## src/rtl/mole_hit_detect.sv

```systemverilog
// Whack-a-mole hit detector.
// Synchronizes and debounces four player buttons and turns debounced rising
// edges into press events. A three-state FSM (IDLE/ARMED/LOCKOUT) classifies
// each accepted press as a hit or a miss, then ignores presses for a lockout
// period.
// Ports:
//   clk          system clock, rising edge
//   reset        synchronous active-high reset
//   btn[3:0]     raw asynchronous buttons, active-high, one per hole
//   mole_active  mask of holes currently showing a mole
//   game_en      detection enable; low forces IDLE
//   hit          one-cycle pulse per valid whack
//   miss         one-cycle pulse per press on an empty hole
//   hit_idx      index of the most recent hit, held between hits
//   whack_clear  one-hot clear to the mole generator, same cycle as hit
module mole_hit_detect #(
  parameter int unsigned DEBOUNCE_CYCLES = 50000,
  parameter int unsigned LOCKOUT_CYCLES  = 5000000
) (
  input  logic       clk,
  input  logic       reset,
  input  logic [3:0] btn,
  input  logic [3:0] mole_active,
  input  logic       game_en,
  output logic       hit,
  output logic       miss,
  output logic [1:0] hit_idx,
  output logic [3:0] whack_clear
);

  localparam int unsigned NBTN = 4;
  localparam int unsigned DB_W = 16;
  localparam int unsigned LO_W = 24;
  localparam logic [DB_W-1:0] DB_LAST = DB_W'(DEBOUNCE_CYCLES - 1);
  localparam logic [LO_W-1:0] LO_LAST = LO_W'(LOCKOUT_CYCLES - 1);

  typedef enum logic [1:0] {
    S_IDLE    = 2'd0,
    S_ARMED   = 2'd1,
    S_LOCKOUT = 2'd2
  } state_e;

  logic [NBTN-1:0] sync1_q, sync2_q;
  logic [NBTN-1:0] deb_q, deb_d;
  logic [NBTN-1:0] deb_prev_q;
  logic [DB_W-1:0] db_cnt_q [NBTN];
  logic [DB_W-1:0] db_cnt_d [NBTN];

  state_e          state_q, state_d;
  logic [LO_W-1:0] lo_cnt_q, lo_cnt_d;
  logic            hit_q, hit_d;
  logic            miss_q, miss_d;
  logic [1:0]      hit_idx_q, hit_idx_d;
  logic [3:0]      whack_q, whack_d;

  logic [NBTN-1:0] press_c;
  logic [NBTN-1:0] hit_mask_c;
  logic [1:0]      first_idx_c;

  // Two-flop synchronizer and previous-debounced-level register.
  always_ff @(posedge clk) begin
    if (reset) begin
      sync1_q    <= '0;
      sync2_q    <= '0;
      deb_prev_q <= '0;
    end else begin
      sync1_q    <= btn;
      sync2_q    <= sync1_q;
      deb_prev_q <= deb_q;
    end
  end

  // Debounce: count consecutive differing cycles, toggle on the last one.
  always_comb begin
    deb_d = deb_q;
    for (int i = 0; i < NBTN; i++) begin
      db_cnt_d[i] = '0;
      if (sync2_q[i] != deb_q[i]) begin
        if (db_cnt_q[i] == DB_LAST) begin
          deb_d[i] = sync2_q[i];
        end else begin
          db_cnt_d[i] = db_cnt_q[i] + DB_W'(1);
        end
      end
    end
  end

  always_ff @(posedge clk) begin
    if (reset) begin
      deb_q <= '0;
      for (int i = 0; i < NBTN; i++) db_cnt_q[i] <= '0;
    end else begin
      deb_q <= deb_d;
      for (int i = 0; i < NBTN; i++) db_cnt_q[i] <= db_cnt_d[i];
    end
  end

  // Press events are debounced rising edges only.
  assign press_c    = deb_q & ~deb_prev_q;
  assign hit_mask_c = press_c & mole_active;

  // Lowest-index hole among simultaneous hits.
  always_comb begin
    first_idx_c = 2'd0;
    for (int i = NBTN - 1; i >= 0; i--) begin
      if (hit_mask_c[i]) first_idx_c = 2'(i);
    end
  end

  // FSM next state and registered pulse outputs.
  always_comb begin
    state_d   = state_q;
    lo_cnt_d  = lo_cnt_q;
    hit_d     = 1'b0;
    miss_d    = 1'b0;
    whack_d   = 4'b0000;
    hit_idx_d = hit_idx_q;
    if (!game_en) begin
      state_d  = S_IDLE;
      lo_cnt_d = '0;
    end else begin
      case (state_q)
        S_IDLE: begin
          state_d  = S_ARMED;
          lo_cnt_d = '0;
        end
        S_ARMED: begin
          if (|press_c) begin
            state_d  = S_LOCKOUT;
            lo_cnt_d = '0;
            if (|hit_mask_c) begin
              hit_d     = 1'b1;
              hit_idx_d = first_idx_c;
              whack_d   = 4'b0001 << first_idx_c;
            end else begin
              miss_d = 1'b1;
            end
          end
        end
        S_LOCKOUT: begin
          if (lo_cnt_q == LO_LAST) begin
            state_d  = S_ARMED;
            lo_cnt_d = '0;
          end else begin
            lo_cnt_d = lo_cnt_q + LO_W'(1);
          end
        end
        default: begin
          state_d  = S_IDLE;
          lo_cnt_d = '0;
        end
      endcase
    end
  end

  always_ff @(posedge clk) begin
    if (reset) begin
      state_q   <= S_IDLE;
      lo_cnt_q  <= '0;
      hit_q     <= 1'b0;
      miss_q    <= 1'b0;
      hit_idx_q <= 2'd0;
      whack_q   <= 4'b0000;
    end else begin
      state_q   <= state_d;
      lo_cnt_q  <= lo_cnt_d;
      hit_q     <= hit_d;
      miss_q    <= miss_d;
      hit_idx_q <= hit_idx_d;
      whack_q   <= whack_d;
    end
  end

  assign hit         = hit_q;
  assign miss        = miss_q;
  assign hit_idx     = hit_idx_q;
  assign whack_clear = whack_q;

endmodule

```

## config.mk

```make
export PLATFORM = asap7
export DESIGN_NAME = mole_hit_detect
export DESIGN_NICKNAME = d
export VERILOG_FILES = /design/src/rtl/mole_hit_detect.sv
export SDC_FILE = /design/constraint.sdc
export NUM_CORES = 1
export LEC_CHECK = 0
export ABC_AREA = 1
export BUFFER_PORTS_ARGS = -buffer_cell BUFx2_ASAP7_75t_R
export CELL_PAD_IN_SITES_DETAIL_PLACEMENT = 0
export CELL_PAD_IN_SITES_GLOBAL_PLACEMENT = 1
export CORE_MARGIN = 2
export CORE_UTILIZATION = 40
export CORNER = TC
export CTS_CLUSTER_SIZE = 8
export DETAILED_ROUTE_END_ITERATION = 8
export PLACE_DENSITY_LB_ADDON = 0.08
export SETUP_SLACK_MARGIN = 5.0
export SYNTH_ARGS = -nofsm -noshare
export SYNTH_HDL_FRONTEND = slang
export SYNTH_SLANG_ARGS = --single-unit
```

## constraint.sdc

```tcl
# times in ps, capacitances in fF
create_clock -name clk -period 640 [get_ports clk]
set_input_delay 64 -clock clk [delete_from_list [all_inputs] [get_ports clk]]
set_output_delay 64 -clock clk [all_outputs]
set_load 1 [all_outputs]
```

## After elaboration in Yosys (flattened, before gate mapping)

Memories as Yosys holds them, arrays and structs flattened.
Index checks and enable logic that the tools add are counted.
Widths: inputs -> output; s select.

- Register bits after elaboration: 50
- Bits in writable memories: 64
- Bits of input ports: 11
- Output and inout port bits: 8
- Logic and storage cells: 83
- Memories: 1

- $add $sub $neg: 5
- Eq/ne operators: 13
- Shift operators: 1
- Mux-type cells: 27
- Bitwise operators: 11
- Reduce and logical (&&, ||, !) cells: 12

Memories:

| memory | depth | bits a word | rd ports | clocked after Yosys merged registers in | write ports | line | RTL |
|---|---|---|---|---|---|---|---|
| db_cnt_q | 4 | 16 | 4 | 0 | 4 | 46 | `logic [DB_W-1:0] db_cnt_q [NBTN];` |

Operator list:

| cell | number |
|---|---|
| $mux 16 | 12 |
| $add 16x1->16 const B | 4 |
| $eq 16x16->1 const B | 4 |
| $mux 24 | 2 |
| $pmux 24 s2 | 1 |
| $add 24x1->24 const B | 1 |
| $eq 24x23->1 const B | 1 |
| $mux 2 | 6 |
| $reduce_or 4->1 | 3 |
| $reduce_and 2->1 | 5 |
| $and 4x4->4 | 2 |
| $pmux 2 s3 | 1 |
| $mux 1 | 5 |
| $reduce_or 5->1 | 1 |
| $ne 1x1->1 | 4 |
| $ne 2x2->1 const B | 2 |
| $not 1->1 | 4 |
| $not 4->4 | 1 |
| $or 1x1->1 | 4 |
| $reduce_and 4->1 | 1 |
| $shl 1x2->4 const A | 1 |
| $eq 2x1->1 const B | 1 |
| $eq 2x2->1 const B | 1 |
| $logic_not 2->1 | 1 |
| $reduce_or 2->1 | 1 |

## Longest topological paths before layout

Gate-level depths: netlist of run 1.

- Depth after elaboration: 8
- Depth in mapped cells: 9
- Mapped depth without buffers: 8

## Worst setup path before layout of run 1

Ideal clock, no wire load.

- Path kind: register -> register
- Start: reg lo_cnt_q[0]
- End: reg lo_cnt_q[14]
- Setup time: 21.0 ps
- Arrival: 260.6 ps
- Data required time: 619.0 ps
- Path slack: 358.4 ps
- Stages on the path, launching flop included: 9
- Buffers on the path: 0
- Period minus slack after synthesis: 281.6 ps
- Cells stage by stage: DFFHQNx1 -> NOR2x2 -> NAND2x2 -> NOR2x2 -> INVx2 -> NOR2x1 -> AOI21x1 -> OAI21x1 -> NOR2x1

- Word-level cells in the longest chain between the ends: 3
- Elaborated cells on any way between the ends: 4
- Those cells by class: 1 x add/sub; 1 x eq/ne; 2 x mux

RTL lines:

| item | line | RTL |
|---|---|---|
| start: declaration | 50 | `logic [LO_W-1:0] lo_cnt_q, lo_cnt_d;` |
| start signal: assignment | 166 | `lo_cnt_q <= lo_cnt_d;` |
| $add 24x1->24 or $eq 24x23->1 (tied branches) | 145, 141 |  |
| $mux 24 (*) | 141 | `if (lo_cnt_q == LO_LAST) begin` |
| $pmux 24 s2 (*) | 122 | `case (state_q)` |

Mark *: on every way between the ends. The rest lies on a longest branch, timed or not.
A chain may end at the register's enable or synchronous reset.

## Final worst setup path of run 1

- Start: reg lo_cnt_q[0]
- End: reg lo_cnt_q[16]

The elaborated chain is that of the path after synthesis.

==> impl_metrics.toml, run 1 <==
[worst_setup_path]
critPathArrivalTime_ps = 386
cp_cell_sequence = "NOR2x2 > NAND2x2 > NOR2x2 > INVx2 > NOR2x1 > AOI21x1 > OAI21x1 > NOR2x1"
cpPeakStageDelay_ps = 77
worst_setup_path_start_kind = "flop"
path_buf_inv = 1
r2r_start = "lo_cnt_q[0]"
critPathKind = "flop to flop"
cp_slowest_cell = "DFFHQNx1"
cp_top_family = "simple AND/OR/NAND/NOR gates"
endpoint_kind = "flop"
cp_max_fo = 7
startpoint = "lo_cnt_q[0]"
worst_ep_required_time_ps = 706

[logic_synthesis]
synth_warnings = 1
synth_flop_cell = "DFFHQNx1"
netlist_area_sq_um = 88.9
ys_ff_latch = 114
syn_avg_cell_area_sq_um = 0.123
syn_inst = 725
ys_async_sr_fraction_pct = 0
synth-seq-area-share_pct = 37.4
synth_cell_types = 27
synth_nets = 736
synth_top_area_share_pct = 37.4
synth_area_leaders = "DFFHQNx1, NOR2x1, NAND2x1"
synth_top_area_cell = "DFFHQNx1"

[finish]
drive_above_1_share_pct = 21.9
n_antenna_cell = 0
mostFrequentLayoutCells = "NOR2x1, DFFHQNx1, INVx1"
final_common_cell = "NOR2x1"
final_area_sq_um = 98.3
layout.nets = 762
areaGrowthSynthToFinish_pct = 10.6
fin_cells = 870

[cts]
h-tree-depth = 4
cts_setup_buffers = 0
cts_buffer_depth = 2
cts_sinks = 114
root_buffer = "BUFx4"
cts_buffers = 17
clock_latency_ps = 83
cts_tree = "done"
cts.clk_slew.worst_paths_ps = 14
hold_buffers = 3
post_cts_resized = 0

[place]
gp_congestion = 0.539
dpl-instance-area_sq_um = 92.2
post-place-cells = 836
io_buffers = 18
hpwl_um = 1070

[power_and_ir_drop]
p_leak_nw = 85.9
powerDensity_nw_per_um2 = 5020
vdd_drop_max_v = 0.00173

[global_routing]
grt_start_max_net_pins = 17
m2_usage_pct = 11.5
grt_overflow = 0
m4_usage_pct = 1.73
grt.total_usage_pct = 5.04
grt.m3_usage_pct = 9.95
grt_pass1_wl_um = 2430
globalRoute.busiestLayer = "M2"
grt_pass1_vias = 5344

[floorplanning]
start_util_pct = 41.1
die_w_um = 18.9
die-area_sq_um = 358
core_sq_um = 217
die_h_um = 18.9
num_rows = 54
design.portCount = 19

[sta]
finalSetupTns_ps = 0
slew_viol_final = 0
finalClockSkew_ps = 5.13
fmax_mhz = 3120
hold_viol_final = 0
slew_headroom_pct = 55.0
rsz0062_at_grt = "false"
tightest_slew_ps = 144
min_period_over_period_pct = 50.0
setup_viol = 0
period_minus_slack_ps = 320

[route]
drc = 0
wl_um = 1420
dr_total_vias = 5294
drt-wirelength-per-cell_um = 1.63
drtAntennaViolNets = 0
routed_via_density = 6.09
dr.pass1.iters = 3
drtIter0Drc = 81

[run]
cap_violations = 0

[worst_hold_path]
hold_class = "input pin to flop"
min_from = "reset"

[outcome]
outcome = "complete, no violations"
==> path summary, 6_finish.rpt <==
kind	to	depth (start not counted)	slack, ps
hold / removal	sync2_q[3]	2	9
hold reg to reg	sync2_q[0]	1	48
setup reg to reg	lo_cnt_q[16]	8	320
setup / recovery	lo_cnt_q[16]	8	320
==> cells by family after synthesis <==
logic type / Yosys count / share of synthesized area [%]
xor gates and xnor gates: 26 / 4.69
AOI/OAI and AO/OA: 87 / 11.1
buffers and inverters: 117 / 6.31
DFF: 114 / 37.4
and+or+nand+nor: 381 / 40.5
==> state kept, by name (all words and copies together), names as in the netlist <==
| signal | flops |
|---|---|
| db_cnt_q | 64 |
| deb_prev_q | 4 |
| deb_q | 4 |
| hit | 1 |
| hit_idx | 2 |
| lo_cnt_q | 24 |
| miss | 1 |
| state_q | 2 |
| sync1_q | 4 |
| sync2_q | 4 |
| whack_clear | 4 |
==> per-stage QoR <==
step	hold WS [ps]	util (%)	total power, mW	setup slack [ps]
CTS	1.92	45.4	0.498	318
global placement	49.4	42.6	0.229	279
detailed placement	50.1	42.6	0.229	274
global route	5.45	45.4	0.505	301
floorplan	48.6	-	0.228	358
finish	8.73	45.4	0.494	320
==> cell type report <==
class                           instances  area (sq um)
Inverter                              102          4.48
Multi-Input combinational cell        494          50.1
Fill cell                            1108           118
Clock buffer                           26          5.47
Timing Repair Buffer                   22          1.60
Tap cell                              108          3.15
Sequential cell                       114          33.2
Clock inverter                          4         0.321
==> cell usage after synthesis (11+ instances only) <==
| cell type | count |
|---|---|
| NOR2x1 | 134 |
| NOR3x1 | 14 |
| AOI21x1 | 22 |
| AND3x1 | 37 |
| NAND3x1 | 17 |
| INVx1 | 101 |
| NAND2x1 | 90 |
| OA21x2 | 16 |
| AO21x1 | 11 |
| XOR2x2 | 18 |
| BUFx2 | 12 |
| DFFHQNx1 | 114 |
| OAI21x1 | 27 |
| AND2x2 | 62 |
==> report_power, final <==
group          total (mW)  switching (mW)  internal (mW)
Sequential          0.214        0.000747          0.213
Clock               0.270          0.0913          0.179
Combinational     0.00952         0.00611        0.00335
==> metal layers <==
| layer | routed length [um] | part of all wire [%] |
|---|---|---|
| M7 | 0 | 0 |
| M6 | 0 | 0 |
| M5 | 23 | 1.6 |
| M4 | 63 | 4.4 |
| M3 | 680 | 48 |
| M2 | 649 | 46 |
No activity file was read; power rests on OpenSTA's default activity.
==> inputs of run 2 (changes only) <==
ABC_AREA = 0   (was 1)
clock period = 320 ps   (was 640 ps; I/O delays follow)
==> run 2 against run 1 <==
Effect of this change:
- via count down 3.5%
- first-iteration DRC count up 90%
- critical endpoint is now db_cnt_q[2][15]
- register-to-register slack got worse by 310 ps
- flip-flop and latch count is the same
- clock skew about the same
- clock-buffer cell count up 1
- core utilization increased by 2.2 points
- die area is 12% lower
- worst setup slack got worse by 310 ps
- final cell count down 14%
- highest routed layer unchanged
- critical path depth shrank 3
- cell area is 10% lower
==> impl_metrics.toml, run 2 <==
[outcome]
outcome = "complete, no violations"

[worst_setup_path]
endpoint_kind = "flop"
cp_max_fo = 7
worst_setup_path_start_kind = "flop"
worst_ep_required_time_ps = 389
critPathKind = "flop to flop"
critPathArrivalTime_ps = 375

[floorplanning]
die_w_um = 17.8
start_util_pct = 41.0
die-area_sq_um = 316
num_rows = 50
die_h_um = 17.8
core_sq_um = 185
design.portCount = 19

[power_and_ir_drop]
pwr-share-comb_pct = 2.4
internal_power_mw = 0.764
netSwitchingFraction_pct = 20.1
seq_power_share_pct = 44.7
vdd_drop_max_v = 0.00336
powerDensity_nw_per_um2 = 10800
power_switching_mw = 0.192
p_clk_share_pct = 52.9
p_leak_nw = 84.0

[logic_synthesis]
synth_warnings = 1
syn_avg_cell_area_sq_um = 0.133
ys_async_sr_fraction_pct = 0
synth_cell_types = 36
yosysMostFrequentCell = "DFFHQNx1"
synthXorXnorAreaFrac_pct = 3.40
synth-seq-area-share_pct = 43.7
netlist_area_sq_um = 76.0
synth_flop_cell = "DFFHQNx1"
synth_simple_gate_area_share_pct = 35.9
synth_area_leaders = "DFFHQNx1, AND3x1, NAND2x1"
synth-compound-area-share_pct = 11.6
synth_nets = 582
synth_top_area_cell = "DFFHQNx1"
synth_top_area_share_pct = 43.7
syn_inst = 571
synthAdderAreaFrac_pct = 0
synth_common_cells = "DFFHQNx1, AND3x1, INVx1"
ys_ff_latch = 114
synth_comb_area_leader = "simple AND/OR/NAND/NOR gates"

[route]
wl_um = 1320
drtIter0Drc = 154
dr_total_vias = 5111
drc = 0
dr.pass1.iters = 4
routed_via_density = 6.81
drtAntennaViolNets = 0
drt-wirelength-per-cell_um = 1.75

[finish]
areaGrowthSynthToFinish_pct = 16.1
final_util_pct = 47.7
largest_reg_flops = 64
fin_cells = 751
nFillCells = 937
mostFrequentLayoutCells = "DFFHQNx1, AND3x1, INVx1"
n_antenna_cell = 0
layout.nets = 649
final_common_cell = "DFFHQNx1"
reg.largest.list = "db_cnt_q x64, lo_cnt_q x24"
top_register = "db_cnt_q"
drive_above_1_share_pct = 30.7

[cts]
clock_latency_ps = 83
h-tree-depth = 4
cts_sinks = 114
cts_tree = "done"
root_buffer = "BUFx4"
cts_buffer_depth = 2
cts_buffers = 17
cts.clk_slew.worst_paths_ps = 14

[global_routing]
grt_start_max_net_pins = 21
grt_pass1_wl_um = 2210
grt_pass1_vias = 4824
grt.total_usage_pct = 5.20
grt_overflow = 0

[sta]
hold_viol_final = 0
fmax_mhz = 3280
min_period_over_period_pct = 95.4
rsz0062_at_grt = "false"
finalSetupTns_ps = 0
tightest_slew_ps = 109
slew_viol_final = 0
hold-worst-slack_ps = 9.85
setup_viol = 0
slew_headroom_pct = 66.0
period_minus_slack_ps = 305
finalClockSkew_ps = 5.13

[place]
io_buffers = 18
post-place-cells = 700
hpwl_um = 929
gp_congestion = 0.568

[run]
cap_violations = 0

[worst_hold_path]
hold_class = "input pin to flop"
-- run 2: cells by family after synthesis --
| kind of cell | count (synthesis) |
|---|---|
| AND/OR/NAND/NOR | 292 |
| flip-flops | 114 |
| buffers and inverters | 75 |
| AO/OA/AOI/OAI | 74 |
| XOR/XNOR | 16 |
-- run 2: worst paths after layout --
| path | start | slack [ps] | end | depth (start not counted) |
|---|---|---|---|---|
| min reg2reg | sync1_q[1] | 45 | sync2_q[1] | 1 |
| max reg2reg | db_cnt_q[2][3] | 15 | db_cnt_q[2][15] | 5 |
| max | db_cnt_q[2][3] | 15 | db_cnt_q[2][15] | 5 |
| min | mole_active[0] | 10 | miss | 4 |
-- run 2: layer usage --
metal  track usage [%]  vias to the layer above  share of wire, %  wire [um]
M1                   -                     2136                 -          -
M2                12.7                     2801                47        617
M3                9.45                      152                46        600
M4                2.02                       22               6.1         80
M5                1.26                        0               1.4         19
M6                   0                        0                 0          0
M7                   0                        -                 0          0
-- run 2: what timing repair did --
item                                   CTS  global route
setup endpoints to repair                0             6
hold buffers                            14             2
endpoints found under the hold margin   16             2
resized for setup                        0             1
setup buffers                            0             3
-- run 2: layout make-up --
type / count / area [sq um] / share of cell area [%]
inverters: 55 / 2.41 / 2.73
clock inverters: 5 / 0.394 / 0.446
multi-input cells: 382 / 38.7 / 43.9
clock buffers: 27 / 5.07 / 5.75
well taps: 100 / 2.92 / 3.30
flip-flops and latches: 114 / 33.2 / 37.7
repair buffers: 68 / 5.51 / 6.24
-- run 2: power by group through the flow --
stage | clock (mW) | combinational [mW] | sequential, mW
2_1_floorplan | 0 | 0.0137 | 0.440
3_3_place_gp | 0 | 0.0199 | 0.440
3_5_place_dp | 0 | 0.0199 | 0.440
4_1_cts | 0.513 | 0.0226 | 0.428
5_1_grt | 0.528 | 0.0242 | 0.427
6_report | 0.506 | 0.0227 | 0.428
-- run 2: per-stage QoR --
stage / power (mW) / setup WS (ps) / cell area (sq um)
6_report: 0.956 / 14.7 / 88.3
5_1_grt: 0.979 / 6.12 / 88.3
4_1_cts: 0.963 / 5.70 / 87.8
3_5_place_dp: 0.460 / 3.88 / 81.3
3_3_place_gp: 0.460 / 11.1 / 81.3
2_1_floorplan: 0.454 / 2.52 / 76.0
-- run 2: critical path, cell delays in order (launching register included) --
cell and delay [ps]:
DFFHQNx1 60, OR5x1 68, OR5x1 73, OR3x1 41
XNOR2x2 31, AND2x2 19
